--- src/rtl/ocd_inject_buffer_if.sv ---
// Debugger/core-side signal bundle for the per-core injection buffer.
// master = debugger controller + pipeline side, slave = the buffer itself.
interface ocd_inject_buffer_if #(
    parameter int unsigned CORE_ID_WIDTH    = 4,
    parameter int unsigned THREAD_IDX_WIDTH = 2
);
    logic                        ocd_halt;
    logic [THREAD_IDX_WIDTH-1:0] ocd_thread;
    logic [CORE_ID_WIDTH-1:0]    ocd_core;
    logic [31:0]                 ocd_inject_inst;
    logic                        ocd_inject_en;
    logic [31:0]                 ocd_data_from_host;
    logic                        ocd_data_update;
    logic                        inject_valid;
    logic [31:0]                 inject_inst;
    logic [THREAD_IDX_WIDTH-1:0] inject_thread;
    logic                        inject_ready;
    logic                        wb_inject_complete;
    logic                        wb_inject_rollback;
    logic                        cr_jtag_data_we;
    logic [31:0]                 cr_jtag_data_wdata;
    logic [31:0]                 jtag_data;
    logic                        injected_complete;
    logic                        injected_rollback;
    logic                        inject_overflow;

    modport master (
        output ocd_halt, ocd_thread, ocd_core, ocd_inject_inst, ocd_inject_en,
        output ocd_data_from_host, ocd_data_update, inject_ready,
        output wb_inject_complete, wb_inject_rollback, cr_jtag_data_we, cr_jtag_data_wdata,
        input  inject_valid, inject_inst, inject_thread, jtag_data,
        input  injected_complete, injected_rollback, inject_overflow
    );

    modport slave (
        input  ocd_halt, ocd_thread, ocd_core, ocd_inject_inst, ocd_inject_en,
        input  ocd_data_from_host, ocd_data_update, inject_ready,
        input  wb_inject_complete, wb_inject_rollback, cr_jtag_data_we, cr_jtag_data_wdata,
        output inject_valid, inject_inst, inject_thread, jtag_data,
        output injected_complete, injected_rollback, inject_overflow
    );
endinterface

--- src/rtl/ocd_inject_buffer.sv ---
// Queues debugger-injected instructions for one core, keeps one in flight,
// reports complete/rollback, and holds the bidirectional JTAG_DATA register.
module ocd_inject_buffer #(
    parameter int unsigned CORE_ID          = 0,
    parameter int unsigned QUEUE_DEPTH      = 4,
    parameter int unsigned CORE_ID_WIDTH    = 4,
    parameter int unsigned THREAD_IDX_WIDTH = 2
) (
    input logic                clk,
    input logic                reset,
    ocd_inject_buffer_if.slave ocd_if
);
    localparam int unsigned PTR_W   = $clog2(QUEUE_DEPTH);
    localparam int unsigned CNT_W   = $clog2(QUEUE_DEPTH + 1);
    localparam int unsigned ENTRY_W = THREAD_IDX_WIDTH + 32;

    typedef enum logic {IDLE, ISSUED} state_e;

    state_e             state_q, state_d;
    logic [ENTRY_W-1:0] mem_q [QUEUE_DEPTH];
    logic [PTR_W-1:0]   rd_ptr_q, rd_ptr_d;
    logic [PTR_W-1:0]   wr_ptr_q, wr_ptr_d;
    logic [CNT_W-1:0]   count_q, count_d;
    logic               halt_q;
    logic               overflow_q, overflow_d;
    logic               complete_q, complete_d;
    logic               rollback_q, rollback_d;
    logic [31:0]        jtag_q, jtag_d;

    logic               enq_req, enq_ok, empty, full, issue, pop, flush;
    logic [ENTRY_W-1:0] head;

    assign head  = mem_q[rd_ptr_q];
    assign empty = (count_q == '0);
    assign full  = (count_q == CNT_W'(QUEUE_DEPTH));

    always_comb begin
        state_d    = state_q;
        rd_ptr_d   = rd_ptr_q;
        wr_ptr_d   = wr_ptr_q;
        count_d    = count_q;
        complete_d = 1'b0;
        rollback_d = 1'b0;
        jtag_d     = jtag_q;

        enq_req = ocd_if.ocd_inject_en && ocd_if.ocd_halt &&
                  (ocd_if.ocd_core == CORE_ID_WIDTH'(CORE_ID));
        issue   = (state_q == IDLE) && !empty && ocd_if.ocd_halt;
        pop     = issue && ocd_if.inject_ready;

        case (state_q)
            IDLE: if (pop) state_d = ISSUED;
            ISSUED: begin
                rollback_d = ocd_if.wb_inject_rollback;
                complete_d = ocd_if.wb_inject_complete && !ocd_if.wb_inject_rollback;
                if (ocd_if.wb_inject_complete || ocd_if.wb_inject_rollback) state_d = IDLE;
            end
            default: state_d = IDLE;
        endcase

        // Flush (rollback or halt falling edge) never coincides with a pop,
        // and a same-cycle enqueue lands in the freshly emptied queue.
        flush  = rollback_d || (halt_q && !ocd_if.ocd_halt);
        enq_ok = enq_req && (!full || pop || flush);

        if (flush) begin
            rd_ptr_d = wr_ptr_q;
            count_d  = '0;
        end else if (pop) begin
            rd_ptr_d = rd_ptr_q + PTR_W'(1);
            count_d  = count_q - CNT_W'(1);
        end
        if (enq_ok) begin
            wr_ptr_d = wr_ptr_q + PTR_W'(1);
            count_d  = count_d + CNT_W'(1);
        end

        overflow_d = overflow_q || (enq_req && !enq_ok);

        if (ocd_if.ocd_data_update)      jtag_d = ocd_if.ocd_data_from_host;
        else if (ocd_if.cr_jtag_data_we) jtag_d = ocd_if.cr_jtag_data_wdata;
    end

    always_ff @(posedge clk) begin
        if (reset) begin
            state_q    <= IDLE;
            rd_ptr_q   <= '0;
            wr_ptr_q   <= '0;
            count_q    <= '0;
            halt_q     <= 1'b0;
            overflow_q <= 1'b0;
            complete_q <= 1'b0;
            rollback_q <= 1'b0;
            jtag_q     <= '0;
        end else begin
            state_q    <= state_d;
            rd_ptr_q   <= rd_ptr_d;
            wr_ptr_q   <= wr_ptr_d;
            count_q    <= count_d;
            halt_q     <= ocd_if.ocd_halt;
            overflow_q <= overflow_d;
            complete_q <= complete_d;
            rollback_q <= rollback_d;
            jtag_q     <= jtag_d;
        end
    end

    // Storage needs no reset: occupancy gates every read.
    always_ff @(posedge clk) begin
        if (!reset && enq_ok) mem_q[wr_ptr_q] <= {ocd_if.ocd_thread, ocd_if.ocd_inject_inst};
    end

    assign ocd_if.inject_valid      = issue;
    assign ocd_if.inject_inst       = issue ? head[31:0] : '0;
    assign ocd_if.inject_thread     = issue ? head[ENTRY_W-1:32] : '0;
    assign ocd_if.jtag_data         = jtag_q;
    assign ocd_if.injected_complete = complete_q;
    assign ocd_if.injected_rollback = rollback_q;
    assign ocd_if.inject_overflow   = overflow_q;

    a_wb_exclusive: assert property (@(posedge clk) disable iff (reset)
        !(ocd_if.wb_inject_complete && ocd_if.wb_inject_rollback));
endmodule

--- src/flat_wrapper.sv ---
// flat-port wrapper written by rule: the top's interface ports become plain ports
module ocd_inject_buffer_flat 
#(
    parameter int unsigned CORE_ID          = 0,
    parameter int unsigned QUEUE_DEPTH      = 4,
    parameter int unsigned CORE_ID_WIDTH    = 4,
    parameter int unsigned THREAD_IDX_WIDTH = 2
)
  (clk, reset, ocd_if_ocd_halt, ocd_if_ocd_thread, ocd_if_ocd_core, ocd_if_ocd_inject_inst, ocd_if_ocd_inject_en, ocd_if_ocd_data_from_host, ocd_if_ocd_data_update, ocd_if_inject_ready, ocd_if_wb_inject_complete, ocd_if_wb_inject_rollback, ocd_if_cr_jtag_data_we, ocd_if_cr_jtag_data_wdata, ocd_if_inject_valid, ocd_if_inject_inst, ocd_if_inject_thread, ocd_if_jtag_data, ocd_if_injected_complete, ocd_if_injected_rollback, ocd_if_inject_overflow);
  ocd_inject_buffer_if #(.CORE_ID_WIDTH(CORE_ID_WIDTH), .THREAD_IDX_WIDTH(THREAD_IDX_WIDTH)) ocd_if_i ();
  input logic clk;
  input logic reset;
  input wire logic [$bits(ocd_if_i.ocd_halt)-1:0] ocd_if_ocd_halt;
  input wire logic [$bits(ocd_if_i.ocd_thread)-1:0] ocd_if_ocd_thread;
  input wire logic [$bits(ocd_if_i.ocd_core)-1:0] ocd_if_ocd_core;
  input wire logic [$bits(ocd_if_i.ocd_inject_inst)-1:0] ocd_if_ocd_inject_inst;
  input wire logic [$bits(ocd_if_i.ocd_inject_en)-1:0] ocd_if_ocd_inject_en;
  input wire logic [$bits(ocd_if_i.ocd_data_from_host)-1:0] ocd_if_ocd_data_from_host;
  input wire logic [$bits(ocd_if_i.ocd_data_update)-1:0] ocd_if_ocd_data_update;
  input wire logic [$bits(ocd_if_i.inject_ready)-1:0] ocd_if_inject_ready;
  input wire logic [$bits(ocd_if_i.wb_inject_complete)-1:0] ocd_if_wb_inject_complete;
  input wire logic [$bits(ocd_if_i.wb_inject_rollback)-1:0] ocd_if_wb_inject_rollback;
  input wire logic [$bits(ocd_if_i.cr_jtag_data_we)-1:0] ocd_if_cr_jtag_data_we;
  input wire logic [$bits(ocd_if_i.cr_jtag_data_wdata)-1:0] ocd_if_cr_jtag_data_wdata;
  output wire logic [$bits(ocd_if_i.inject_valid)-1:0] ocd_if_inject_valid;
  output wire logic [$bits(ocd_if_i.inject_inst)-1:0] ocd_if_inject_inst;
  output wire logic [$bits(ocd_if_i.inject_thread)-1:0] ocd_if_inject_thread;
  output wire logic [$bits(ocd_if_i.jtag_data)-1:0] ocd_if_jtag_data;
  output wire logic [$bits(ocd_if_i.injected_complete)-1:0] ocd_if_injected_complete;
  output wire logic [$bits(ocd_if_i.injected_rollback)-1:0] ocd_if_injected_rollback;
  output wire logic [$bits(ocd_if_i.inject_overflow)-1:0] ocd_if_inject_overflow;
  assign ocd_if_i.ocd_halt = ocd_if_ocd_halt;
  assign ocd_if_i.ocd_thread = ocd_if_ocd_thread;
  assign ocd_if_i.ocd_core = ocd_if_ocd_core;
  assign ocd_if_i.ocd_inject_inst = ocd_if_ocd_inject_inst;
  assign ocd_if_i.ocd_inject_en = ocd_if_ocd_inject_en;
  assign ocd_if_i.ocd_data_from_host = ocd_if_ocd_data_from_host;
  assign ocd_if_i.ocd_data_update = ocd_if_ocd_data_update;
  assign ocd_if_i.inject_ready = ocd_if_inject_ready;
  assign ocd_if_i.wb_inject_complete = ocd_if_wb_inject_complete;
  assign ocd_if_i.wb_inject_rollback = ocd_if_wb_inject_rollback;
  assign ocd_if_i.cr_jtag_data_we = ocd_if_cr_jtag_data_we;
  assign ocd_if_i.cr_jtag_data_wdata = ocd_if_cr_jtag_data_wdata;
  assign ocd_if_inject_valid = ocd_if_i.inject_valid;
  assign ocd_if_inject_inst = ocd_if_i.inject_inst;
  assign ocd_if_inject_thread = ocd_if_i.inject_thread;
  assign ocd_if_jtag_data = ocd_if_i.jtag_data;
  assign ocd_if_injected_complete = ocd_if_i.injected_complete;
  assign ocd_if_injected_rollback = ocd_if_i.injected_rollback;
  assign ocd_if_inject_overflow = ocd_if_i.inject_overflow;
  ocd_inject_buffer #(.CORE_ID(CORE_ID), .QUEUE_DEPTH(QUEUE_DEPTH), .CORE_ID_WIDTH(CORE_ID_WIDTH), .THREAD_IDX_WIDTH(THREAD_IDX_WIDTH)) u_core (.clk(clk), .reset(reset), .ocd_if(ocd_if_i));
endmodule
--- config.mk ---
export PLATFORM = ihp-sg13g2
export DESIGN_NAME = ocd_inject_buffer_flat
export DESIGN_NICKNAME = d
export VERILOG_FILES = /design/src/rtl/ocd_inject_buffer_if.sv /design/src/rtl/ocd_inject_buffer.sv /design/src/flat_wrapper.sv
export SDC_FILE = /design/constraint.sdc
export NUM_CORES = 1
export LEC_CHECK = 0
export ABC_AREA = 0
export BUFFER_PORTS_ARGS = -buffer_cell sg13g2_buf_4
export CORE_ASPECT_RATIO = 0.75
export CORE_UTILIZATION = 32
export DETAILED_ROUTE_END_ITERATION = 16
export SYNTH_ARGS = -nofsm -noshare
export SYNTH_HDL_FRONTEND = slang
export SYNTH_SLANG_ARGS = --single-unit
--- constraint.sdc ---
create_clock -name clk -period 1.5 [get_ports clk]
set_clock_uncertainty 0.05 [all_clocks]
set_input_delay 0.225 -clock clk [delete_from_list [all_inputs] [get_ports clk]]
set_output_delay 0.225 -clock clk [all_outputs]
set_load 0.005 [all_outputs]
After elaboration in Yosys (flattened, before gate mapping)
Memory sizes are Yosys's and may differ from the RTL's. A register that Yosys moved wholly into a read port is not among the register bits.
Index checks and enable logic that the tools add are counted.
{ "classes": {"n_mux": 17, "addsub": 4, "n_bitwise": 1, "div": 0, "reduce_logical": 26, "n_mul": 0, "n_eq_ne": 1, "shift": 0, "order_cmp": 0} }
{ "op_table": {"columns": ["operator", "n"], "rows": [
  ["32-bit 2-to-1 mux", 3],
  ["1-bit logical AND", 10],
  ["2-bit 2-to-1 mux", 5],
  ["3-bit 2-to-1 mux", 3],
  ["1-bit logical NOT", 6],
  ["1-bit logical OR", 5],
  ["1-bit 2-to-1 mux", 5],
  ["2-bit by 1-bit adder with 2-bit output (second input constant)", 2],
  ["4-bit logical NOT", 1],
  ["2-bit nonzero test", 2],
  ["3-bit by 1-bit adder with 3-bit output (second input constant)", 1],
  ["3-bit == test (second input constant)", 1],
  ["3-bit logical NOT", 1],
  ["3-bit by 1-bit subtractor with 3-bit output (second input constant)", 1],
  ["1-bit one-hot mux with 2 select lines", 1],
  ["2-bit OR reduction", 1],
  ["1-bit NOT", 1]
]} }
{ "totals": {"ramBits": 136, "mem_count": 1, "input_bits": 111, "latchBits": 0, "register_bits": 44, "romBits": 0} }
{ "mem_list": {"columns": ["memory", "words", "word_bits", "rd", "rd_ports_with_merged_regs", "wr", "line", "source"], "rows": [
  ["u_core.mem_q", 4, 34, 1, 1, 1, "ocd_inject_buffer.sv:20", "logic [ENTRY_W-1:0] mem_q [QUEUE_DEPTH];"]
]} }

Longest topological paths before layout
Gate-level depths: netlist of run 1.
{ "depth": {"ltp_word": 11, "ltp_mapped": 8, "mapped_depth_nobuf": 5} }

Least setup slack after synthesis of run 1
Ideal clock, no wire load.
{ "synth_timing": {"kind": "input-to-reg", "from": "input port ocd_if_ocd_core[1]", "to": "memory u_core.mem_q[0][0] (netlist bit)", "setup_slack_ps": 234, "cell_stages": 7, "arrival_time_ps": 1094, "cell_sequence": "nand2b_1 -> nor4_2 -> nand2_1 -> nor4_1 -> buf_2 -> buf_8 -> mux2_1"} }
{ "synth_via": {"elab_chain_cells": 6} }
{ "synth_rtl": {"columns": ["element", "line", "source"], "rows": [
  ["start: declaration", "flat_wrapper.sv:15", "input wire logic [$bits(ocd_if_i.ocd_core)-1:0] ocd_if_ocd_core;"],
  ["4-bit logical NOT", "ocd_inject_buffer.sv:47", "(ocd_if.ocd_core == CORE_ID_WIDTH'(CORE_ID));"],
  ["1-bit logical AND", "ocd_inject_buffer.sv:46", "enq_req = ocd_if.ocd_inject_en && ocd_if.ocd_halt &&"],
  ["1-bit logical AND", "ocd_inject_buffer.sv:64", "enq_ok = enq_req && (!full || pop || flush);"],
  ["1-bit logical AND", "ocd_inject_buffer.sv:110", "if (!reset && enq_ok) mem_q[wr_ptr_q] <= {ocd_if.ocd_thread, ocd_if.ocd_inject_inst};"],
  ["1-bit 2-to-1 mux", "ocd_inject_buffer.sv:110", null],
  ["1-bit 2-to-1 mux (not written as such)", "ocd_inject_buffer.sv:110", null],
  ["end: declaration", "ocd_inject_buffer.sv:20", null]
]} }
Every way passes these cells.

Final worst setup path of run 1
{ "layout_timing": {"from": "register u_core.count_q[2]", "to": "output port ocd_if_inject_inst[9]"} }
{ "layout_via": {"elab_chain_cells": 5} }
{ "layout_rtl": {"columns": ["element", "line", "source"], "rows": [
  ["start: declaration", "ocd_inject_buffer.sv:23", "logic [CNT_W-1:0] count_q, count_d;"],
  ["start signal: assignment", "ocd_inject_buffer.sv:99", "count_q <= count_d;"],
  ["3-bit logical NOT", "ocd_inject_buffer.sv:34", "assign empty = (count_q == '0);"],
  ["1-bit logical NOT", "ocd_inject_buffer.sv:48", "issue = (state_q == IDLE) && !empty && ocd_if.ocd_halt;"],
  ["1-bit logical AND (2 in series)", "ocd_inject_buffer.sv:48", null],
  ["32-bit 2-to-1 mux", "ocd_inject_buffer.sv:114", "assign ocd_if.inject_inst = issue ? head[31:0] : '0;"],
  ["end: declaration", "flat_wrapper.sv:26", "output wire logic [$bits(ocd_if_i.inject_inst)-1:0] ocd_if_inject_inst;"]
]} }
Every way passes these cells.

==> results of run 1 <==
==> routing by layer <==
layer	vias to the layer above	GRT usage
Metal5	-	0
Metal4	0	0
Metal3	69	0.107
Metal2	2819	0.159
Metal1	3414	-
==> worst reg2reg max path, stage by stage, from the launching register on <==
cell,delay [ps]
dfrbpq_2,190
buf_1,120
nand2b_2,150
nor2_2,90
and3_2,170
or4_1,120
buf_4,130
buf_2,120
mux2_1,170
==> state kept, by name (all words and copies together) (netlist names), named ones only <==
name,cells
u_core.ocd_if.jtag_data,32
u_core.rd_ptr_q,2
u_core.ocd_if.injected_rollback,1
u_core.ocd_if.injected_complete,1
u_core.mem_q,136
u_core.count_q,3
u_core.halt_q,1
u_core.state_q,1
u_core.ocd_if.inject_overflow,1
u_core.wr_ptr_q,2
==> metrics by stage <==
stage	utilization	cells	total power, uW	setup TNS (ps)
finish	0.476	1202	12500	0
global route	0.476	1202	12900	-897
CTS	0.468	1182	12600	-683
detailed placement	0.413	1062	7690	-5650
global placement	0.413	1062	7680	-2780
floorplan	-	847	7320	0
==> cell families after synthesis <==
group	count (synthesis)	share of synthesized area
AO/OA/AOI/OAI	77	0.0454
XOR/XNOR	2	0.00186
buffers and inverters	59	0.0431
flip-flops	182	0.571
multiplexers	172	0.243
other	1	0.000465
AND/OR/NAND/NOR	173	0.0949
==> worst paths after layout <==
path / from / slack, ps / end
worst max-delay path: u_core.count_q[2] / 20 / ocd_if_inject_inst[9]
worst min register to register: u_core.ocd_if.inject_overflow / 250 / u_core.ocd_if.inject_overflow
worst max register to register: u_core.count_q[0] / 80 / u_core.mem_q[2][0]
worst min-delay path: ocd_if_ocd_data_from_host[16] / 9 / u_core.ocd_if.jtag_data[16]
==> placed cells by master, fill, tap and decap left out, types with 2 or more instances in the layout <==
| cell | instances |
|---|---|
| nand2_1 | 37 |
| buf_8 | 59 |
| dlygate4sd3_1 | 66 |
| or4_1 | 2 |
| buf_2 | 10 |
| or3_1 | 2 |
| buf_4 | 187 |
| nor3_1 | 2 |
| nor2b_1 | 2 |
| buf_1 | 57 |
| buf_16 | 18 |
| a21oi_1 | 71 |
| nor3_2 | 2 |
| dfrbpq_2 | 4 |
| nand3_1 | 5 |
| mux4_1 | 34 |
| and2_2 | 5 |
| nand4_1 | 2 |
| inv_1 | 16 |
| nor2_1 | 40 |
| mux2_1 | 138 |
| dfrbpq_1 | 178 |
| nand2b_1 | 33 |
| o21ai_1 | 3 |
| tiehi | 182 |
| and2_1 | 31 |
| nor4_2 | 2 |
==> cell usage after synthesis (2+ instances only) <==
| cell | n | area (um2) |
|---|---|---|
| buf_8 | 14 | 330 |
| o21ai_1 | 3 | 27.2 |
| mux4_1 | 34 | 1300 |
| buf_4 | 2 | 29.0 |
| and2_1 | 36 | 327 |
| nand4_1 | 2 | 21.8 |
| nor2b_1 | 2 | 18.1 |
| buf_2 | 7 | 63.5 |
| dfrbpq_1 | 182 | 8920 |
| nor3_1 | 4 | 36.3 |
| nand2b_1 | 34 | 308 |
| nor2_1 | 41 | 298 |
| a21oi_1 | 71 | 644 |
| or3_1 | 2 | 25.4 |
| nand3_1 | 5 | 45.4 |
| inv_1 | 6 | 32.7 |
| nor4_1 | 2 | 21.8 |
| or4_1 | 2 | 29.0 |
| nand2_1 | 37 | 269 |
| mux2_1 | 138 | 2500 |
| and3_1 | 2 | 25.4 |
| buf_1 | 29 | 210 |
==> layout make-up <==
class,instances,area share
repair buffers,348,0.218
tie cells,182,0.0577
clock buffers,49,0.0657
clock inverters,10,0.00238
inverters,7,0.00174
multi-input cells,424,0.265
flip-flops and latches,182,0.390
==> where the power goes <==
part | internal, uW | switching (uW)
combinational | 567 | 322
clock | 3180 | 1580
sequential | 6810 | 67.6
total | 10600 | 1970
==> what timing repair did <==
item                                    in CTS  in global routing
resized for setup                           22                 28
endpoints found under the setup margin      49                153
cloned                                       0                  0
pin swaps                                    1                  7
endpoints found under the hold margin      113                 22
hold buffers                                57                  9
setup buffers                                5                 11
==> metrics.md, run 1 <==
| Metric | Value |
|---|---|
| CP max stage cell | dfrbpq_2 |
| Relative slew margins | 0.926 |
| Post-route ant nets | 0 |
| Worst-path clk slew | 30 ps |
| Worst setup slack after layout | 23.0 ps |
| Worst-skew pair later-pin latency | 370 ps |
| Crit Path Max Fanout | 8 |
| Initial antenna violation count | 0 |
| Synth warn | 1 |
| Final period demand of the worst path | 1480 ps |
| Routed WL | 32,600 um |
| # port buffers | 180 |
| P_leak | 1.77 uW |
| GPL Wtd Cong | 0.495 |
| Vias per inst | 5.24 |
| Area taken by multi-input logic gates | 0.00606 mm2 |
| Max-slew violations | 0 |
| Final worst-path cycle share | 0.985 |
| Core ar. | 0.0481 mm2 |
| Die Area | 0.0657 mm2 |
| Critical Path Stages | 7 |
| Gr usage total | 0.0653 |
| Max-fanout violation count | 1 |
| Power Dens Cells | 547 mW/mm2 |
| Initial detailed-routing violation count | 200 |
| VDD IR max | 0.00717 V |
| CP Launch Type | flip-flop |
| Die Width | 290 um |
| Clock Path Buffers | 3 |
| Register area | 0.00892 mm2 |
| Design area | 0.0229 mm2 |
| Post-DP HPWL | 24,500 um |
| Inserted Diodes | 0 |
| CP Cell Sequence | nor3_2 -> nor3_2 -> buf_2 -> buf_8 -> buf_8 -> and2_2 -> buf_8 |
| Library cells used by synthesis | 33 |
| Cts bufs inserted | 49 |
| Post-synthesis cell count | 666 |
| Wire length on Metal2 | 17,800 um |
| Number of remaining DRC errors | 0 |
| Layout net count | 1,305 |
| Arrival time worst endpoint | 1200 ps |
| TritonCTS clock tree | done |
| Reg2reg path depth | 8 |
| Critical Path Max Stage Delay | 190 ps |
| Worst endpoint required time | 1220 ps |
| Status | complete, but fails checks |
| Hold Crit Depth | 3 |
| Pin count of the biggest net entering global routing | 17 |
| P&R area growth vs syn | 46.7% |
| Rows | 50 |
| Max cap viols | 0 |
| Final Hold Violating Endpoints | 0 |
| Sequential fraction of the synthesis area | 0.571 |
| Routed len/inst | 27.2 um |
| Metal4 wire length | 416 um |
| Hold Crit Class | in2reg |
| Worst path bufs/invs | 4 |
| Dominant register cell in the synthesized netlist | dfrbpq_1 |
| Top cell by count, worst path | buf_8 |
| #FFs+latches synth | 182 |
| Pre-CTS setup slack | -128 ps |
| Share of cells above drive strength 1 | 0.242 |
| CP Class | reg2out |
| Fill count | 2,661 |
| Cell family with most CP delay | buffers and inverters |
| Post-place instance area | 0.0198 mm2 |
| Failing checks | fanout limit |
| Clock sink total | 182 |
| Vias post-DR | 6,302 |
| Maximum clock rate | 677 MHz |
| DR pass1 iterations | 4 |
| Grt ovf | 0 |
| Vias in the first global route | 6,852 |
| CTS Root Cell | buf_8 |
| Tap cell count | 0 |
| Metal3 wire length | 14,400 um |
| RSZ-0062 raised after global routing | true |
| Synth Cell Area | 0.0156 mm2 |
| Final setup vio count | 0 |
| Crit end category | output port |
| Uppermost layer routed | Metal4 |
| Starting Density | 0.325 |
| # IOs | 181 |
| Worst-Margin Slew | 186 ps |
| Final hold slack | 9.23 ps |
| Syn Area/Cell | 23.4 um2 |
| Die Ht | 226 um |
| CTS H-tree depth | 5 |
| First-pass GRT wire length | 49,400 um |
Power figures use the tool's default switching activity.
==> inputs of run 2 (changes only) <==
--- a/config.mk
+++ b/config.mk
@@ -10,6 +10,7 @@
 export CORE_ASPECT_RATIO = 0.75
 export CORE_UTILIZATION = 32
 export DETAILED_ROUTE_END_ITERATION = 16
+export RECOVER_POWER = 50
 export SYNTH_ARGS = -nofsm -noshare
 export SYNTH_HDL_FRONTEND = slang
 export SYNTH_SLANG_ARGS = --single-unit
==> run 2 against run 1 <==
Compared with the run above: non-clock buffer count unchanged; final cell count unchanged; critical path depth unchanged; utilization decreased by 0.23 points; combinational power decreased by 1%; die area unchanged; clock power about the same; sequential power about the same; wire length increased by 0.16%; cell area decreased by 0.48%; largest power group unchanged; global-route usage unchanged; critical endpoint unchanged; the flow still finishes with violations (fanout limit).
==> metrics.md, run 2 (synthesis gave the netlist of run 1 again) <==
| Metric | Value |
|---|---|
| Maximum clock rate | 677 MHz (about the same) |
| Failing checks | fanout limit |
| Pin count of the biggest net entering global routing | 17 (unchanged) |
| Layout net count | 1,305 (unchanged) |
| Total power | 12,500 uW (-0.12%) |
| Arrival time worst endpoint | 1200 ps (about the same) |
| Worst-skew pair later-pin latency | 370 ps (about the same) |
| Final worst-path cycle share | 0.985 (about the same) |
| Post-DP HPWL | 24,500 um (unchanged) |
| Worst-path clk slew | 30 ps (about the same) |
| Initial antenna violation count | 0 (unchanged) |
| Placed Cells | 1,062 (unchanged) |
| Final setup vio count | 0 (unchanged) |
| Number of remaining DRC errors | 0 (unchanged) |
| Max-slew violations | 0 (unchanged) |
| Inserted Diodes | 0 (unchanged) |
| Status | complete, but fails checks |
| P_leak | 1.77 uW (-0.15%) |
| Gr usage total | 0.0653 (unchanged) |
| # port buffers | 180 (unchanged) |
| Die Ht | 226 um (unchanged) |
| Share of cells above drive strength 1 | 0.209 (-0.0333) |
| Core ar. | 0.0481 mm2 (unchanged) |
| Die Area | 0.0657 mm2 (unchanged) |
| Starting Density | 0.325 (unchanged) |
| Max reg flops | 136 (unchanged) |
| Routed len/inst | 27.2 um (+0.16%) |
| GPL Wtd Cong | 0.495 (unchanged) |
| Worst-Margin Slew | 187 ps (+0.218 ps) |
| Crit Path Max Fanout | 8 (unchanged) |
| Worst endpoint required time | 1220 ps (about the same) |
| VDD IR max | 0.00717 V (about the same) |
| DR pass1 iterations | 4 (unchanged) |
| Initial detailed-routing violation count | 200 (unchanged) |
| Vias post-DR | 6,299 (-0.048%) |
| Final Hold Violating Endpoints | 0 (unchanged) |
| Most common cell after layout, fill and taps aside | tiehi |
| CTS H-tree depth | 5 (unchanged) |
| Cts bufs inserted | 49 (unchanged) |
| Clock Path Buffers | 3 (unchanged) |
| TritonCTS clock tree | done |
| CTS Root Cell | buf_8 |
| Rows | 50 (unchanged) |
| Vias per inst | 5.24 (about the same) |
| Routed WL | 32,700 um (+0.16%) |
| First-pass GRT wire length | 49,400 um (unchanged) |
| Hold Crit Class | in2reg |
| Layout Cells excl Fill | 1,202 (unchanged) |
| Die Width | 290 um (unchanged) |
| Fill count | 2,675 (+0.53%) |
| Post-layout util | 0.474 (-0.00230) |
| P&R area growth vs syn | 46.0% |
| R2r setup slk | 60 ps (-20 ps) |
| Post-route ant nets | 0 (unchanged) |
| Power Dens Cells | 549 mW/mm2 (+0.36%) |
| Max-fanout violation count | 1 (unchanged) |
| Relative slew margins | 0.926 (about the same) |
| Crit end category | output port |
| Max cap viols | 0 (unchanged) |
| # IOs | 181 (unchanged) |
| Clock sink total | 182 (unchanged) |
| Grt ovf | 0 (unchanged) |
| Vias in the first global route | 6,852 (unchanged) |
| CP Class | reg2out |
| CP Launch Type | flip-flop |
| Final period demand of the worst path | 1480 ps (+0.0121 ps) |
| Tap cell count | 0 (unchanged) |
| Largest Register | u_core.mem_q |
| RSZ-0062 raised after global routing | true |
| Commonest non-fill, non-tap cells in the layout | tiehi, dfrbpq_1, buf_4 |
==> run 2: changes by cell type in the layout (fill, tap and decap cells not counted), sizes merged <==
cell / change
buf: -29
dlygate4sd2: +29
==> run 2: power by group <==
part | internal [uW] | switching [uW]
clock | 3180 | 1580
sequential | 6810 | 63.7
combinational | 554 | 322
total | 10500 | 1970
==> run 2: critical path: stages (launching register included) <==
cell,delay [ps]
dfrbpq_2,190
nor3_2,150
nor3_2,70
buf_2,90
buf_8,80
buf_8,80
and2_2,90
buf_8,70
==> run 2: final timing paths <==
kind | from | to | cells after the start
worst max-delay path | u_core.count_q[2] | ocd_if_inject_inst[9] | 7
worst min-delay path | ocd_if_ocd_data_from_host[16] | u_core.ocd_if.jtag_data[16] | 3
worst max register to register | u_core.count_q[0] | u_core.mem_q[1][0] | 8
worst min register to register | u_core.ocd_if.inject_overflow | u_core.ocd_if.inject_overflow | 2
==> run 2: what timing repair did <==
item                       CTS  global route
setup endpoints to repair   49           153
resized for setup           22            28
hold buffers                57             9
hold endpoints to repair   113            22
setup buffers                5            11
pin swaps                    1             7
==> run 2: area by class of cell <==
class	count	area (um2)	area share
Inverter	7	39.9	0.00175
Clock buffer	49	1500	0.0660
Tie cell	182	1320	0.0579
Multi-Input combinational cell	424	6060	0.266
Sequential cell	182	8920	0.391
Clock inverter	10	54.4	0.00239
Timing Repair Buffer	348	4890	0.215
==> run 2: layer usage <==
layer | wire length [um] | track usage
Metal4 | 499 | 0
Metal2 | 17800 | 0.159
Metal5 | 0 | 0
Metal3 | 14400 | 0.107
==> run 2: through the flow <==
| step | cell area (um2) | setup TNS, ps | setup slack, ps | hold WS (ps) |
|---|---|---|---|---|
| finish | 22800 | 0 | 23.0 | 8.49 |
| global route | 22800 | -1490 | -54.9 | 7.50 |
| CTS | 22500 | -683 | -41.6 | 0.338 |
| detailed placement | 19800 | -5650 | -128 | 234 |
| global placement | 19800 | -2780 | -98.3 | 249 |
| floorplan | 16900 | 0 | 234 | 219 |
==> inputs of run 3 (changes only) <==
--- a/config.mk
+++ b/config.mk
@@ -6,7 +6,7 @@
 export NUM_CORES = 1
 export LEC_CHECK = 0
 export ABC_AREA = 0
-export BUFFER_PORTS_ARGS = -buffer_cell sg13g2_buf_4
+export BUFFER_PORTS_ARGS = -buffer_cell sg13g2_buf_1
 export CORE_ASPECT_RATIO = 0.75
 export CORE_UTILIZATION = 32
 export DETAILED_ROUTE_END_ITERATION = 16
==> run 3 against run 2 <==
Compared with the run above: the run still ends with fanout limit unresolved; register-to-register slack is essentially flat; clock-buffer cell count unchanged; sequential power about the same; wire length is 3.3% lower; sequential share of layout area grew 2.7 points.
==> metrics.md, run 3 (synthesis gave the netlist of run 1 again) <==
| Metric | Value |
|---|---|
| Status | complete, but fails checks |
| Failing checks | fanout limit |
| Final hold slack | 28.2 ps (+19.7 ps) |
| Pre-CTS setup slack | -73.9 ps (+54.4 ps) |
| Tap cell count | 0 (unchanged) |
| Worst-path clk slew | 30 ps (about the same) |
| P_leak | 1.82 uW (+3.1%) |
| First-pass GRT wire length | 47,600 um (-3.7%) |
| Die Width | 290 um (unchanged) |
| Share of cells above drive strength 1 | 0.104 (-0.105) |
| Power Dens Cells | 580 mW/mm2 (+5.7%) |
| Rows | 50 (unchanged) |
| Metal3 wire length | 14,200 um (-1.4%) |
| Max-fanout violation count | 1 (unchanged) |
| Post-route ant nets | 0 (unchanged) |
| # port buffers | 180 (unchanged) |
| Arrival time worst endpoint | 1680 ps (+480 ps) |
| Worst-skew pair later-pin latency | 370 ps (about the same) |
| Pin count of the biggest net entering global routing | 17 (unchanged) |
| Initial detailed-routing violation count | 173 (-14%) |
| Layout net count | 1,286 (-1.5%) |
| Gr usage total | 0.0626 (-0.00270) |
| VDD IR max | 0.0163 V (+130%) |
| Grt ovf | 0 (unchanged) |
| Starting Density | 0.325 (unchanged) |
| Final setup vio count | 0 (unchanged) |
| CTS H-tree depth | 5 (unchanged) |
| Post-DP HPWL | 23,800 um (-2.8%) |
| Total power | 12,400 uW (-1.0%) |
| Core ar. | 0.0481 mm2 (unchanged) |
| Commonest non-fill, non-tap cells in the layout | buf_1, tiehi, dfrbpq_1 |
| Vias post-DR | 6,346 (+0.75%) |
| Max reg flops | 136 (unchanged) |
| Worst endpoint required time | 1700 ps (+480 ps) |
| CTS Root Cell | buf_8 |
| Die Ht | 226 um (unchanged) |
| Final worst-path cycle share | 0.988 (+0.00370) |
| Largest Register | u_core.mem_q |
| Die Area | 0.0657 mm2 (unchanged) |
| Crit Path Max Fanout | 8 (unchanged) |
| Max cap viols | 0 (unchanged) |
| Initial antenna violation count | 0 (unchanged) |
| P&R area growth vs syn | 36.7% |
| Final Hold Violating Endpoints | 0 (unchanged) |
| RSZ-0062 raised after global routing | true |
| Final period demand of the worst path | 1480 ps (+5.54 ps) |
| Vias in the first global route | 6,800 (-0.76%) |
| TritonCTS clock tree | done |
| Cts bufs inserted | 49 (unchanged) |
| Worst setup slack after layout | 17.5 ps (-5.54 ps) |
| Worst-Margin Slew | 249 ps (+62.8 ps) |
| Clock Path Buffers | 3 (unchanged) |
| Vias per inst | 5.36 (+2.4%) |
| DR pass1 iterations | 4 (unchanged) |
| Number of remaining DRC errors | 0 (unchanged) |
| Relative slew margins | 0.901 (-0.0250) |
| # IOs | 181 (unchanged) |
| Routed WL | 31,600 um (-3.3%) |
| CP Launch Type | input pin |
| Crit end category | flip-flop |
| Wire length on Metal2 | 16,900 um (-5.2%) |
| Metal4 wire length | 530 um (+6.2%) |
| Max-slew violations | 0 (unchanged) |
| GPL Wtd Cong | 0.490 (-0.85%) |
| Most common cell after layout, fill and taps aside | buf_1 |
| Routed len/inst | 26.7 um (-1.8%) |
| Maximum clock rate | 675 MHz (-0.37%) |
| CP Class | in2reg |
| Hold Crit Class | in2reg |
| Fill count | 2,770 (+3.6%) |
| Clock sink total | 182 (unchanged) |
| Inserted Diodes | 0 (unchanged) |
==> run 3: final cells by class <==
class | count | area (um2) | area share
timing repair buffer | 329 | 3460 | 0.162
sequential | 182 | 8930 | 0.418
inverter | 7 | 39.9 | 0.00187
tie | 182 | 1320 | 0.0619
multi-input combinational | 424 | 6040 | 0.283
clock buffer | 49 | 1500 | 0.0705
clock inverter | 10 | 54.4 | 0.00255
==> run 3: repair_timing <==
item,CTS,global route
endpoints found under the hold margin,32,40
pin swaps,2,5
cloned,0,0
setup buffers,7,4
hold buffers,32,20
endpoints found under the setup margin,35,43
gates resized for setup,46,17
==> run 3: routing by layer <==
metal   vias up  part of all wire  track usage
Metal1     3377                 -            -
Metal2     2886              0.54        0.149
Metal3       81              0.45        0.104
Metal4        2             0.017      0.00145
Metal5        -           0.00016            0
==> run 3: critical path, stage by stage <==
cell and delay, ps:
dlygate4sd3_1 360, buf_1 110, a22oi_1 150, and3_1 150
nor4_1 150, buf_2 240, buf_8 140, mux2_1 160
==> run 3: power by group <==
group	switching [uW]	internal, uW
clock	1580	3190
combinational	305	439
sequential	68.5	6810
==> run 3: stage by stage <==
stage	TNS, ps	std cells	util	cell area, um2
after floorplan	0	847	-	16900
after global placement	-908	1060	0.386	18600
after detailed placement	-1490	1062	0.386	18600
after CTS	-154	1159	0.436	20900
after global routing	-1200	1183	0.444	21300
final	0	1183	0.444	21300
==> run 3: final timing paths <==
path                            startpoint  depth (start not counted)                       endpoint  slack [ps]
min reg2reg  u_core.ocd_if.inject_overflow                          2  u_core.ocd_if.inject_overflow         230
max              ocd_if_wb_inject_rollback                          8            u_core.mem_q[0][26]          20
min           ocd_if_ocd_data_from_host[3]                          3     u_core.ocd_if.jtag_data[3]          30
max reg2reg              u_core.count_q[0]                          8            u_core.mem_q[0][26]          50
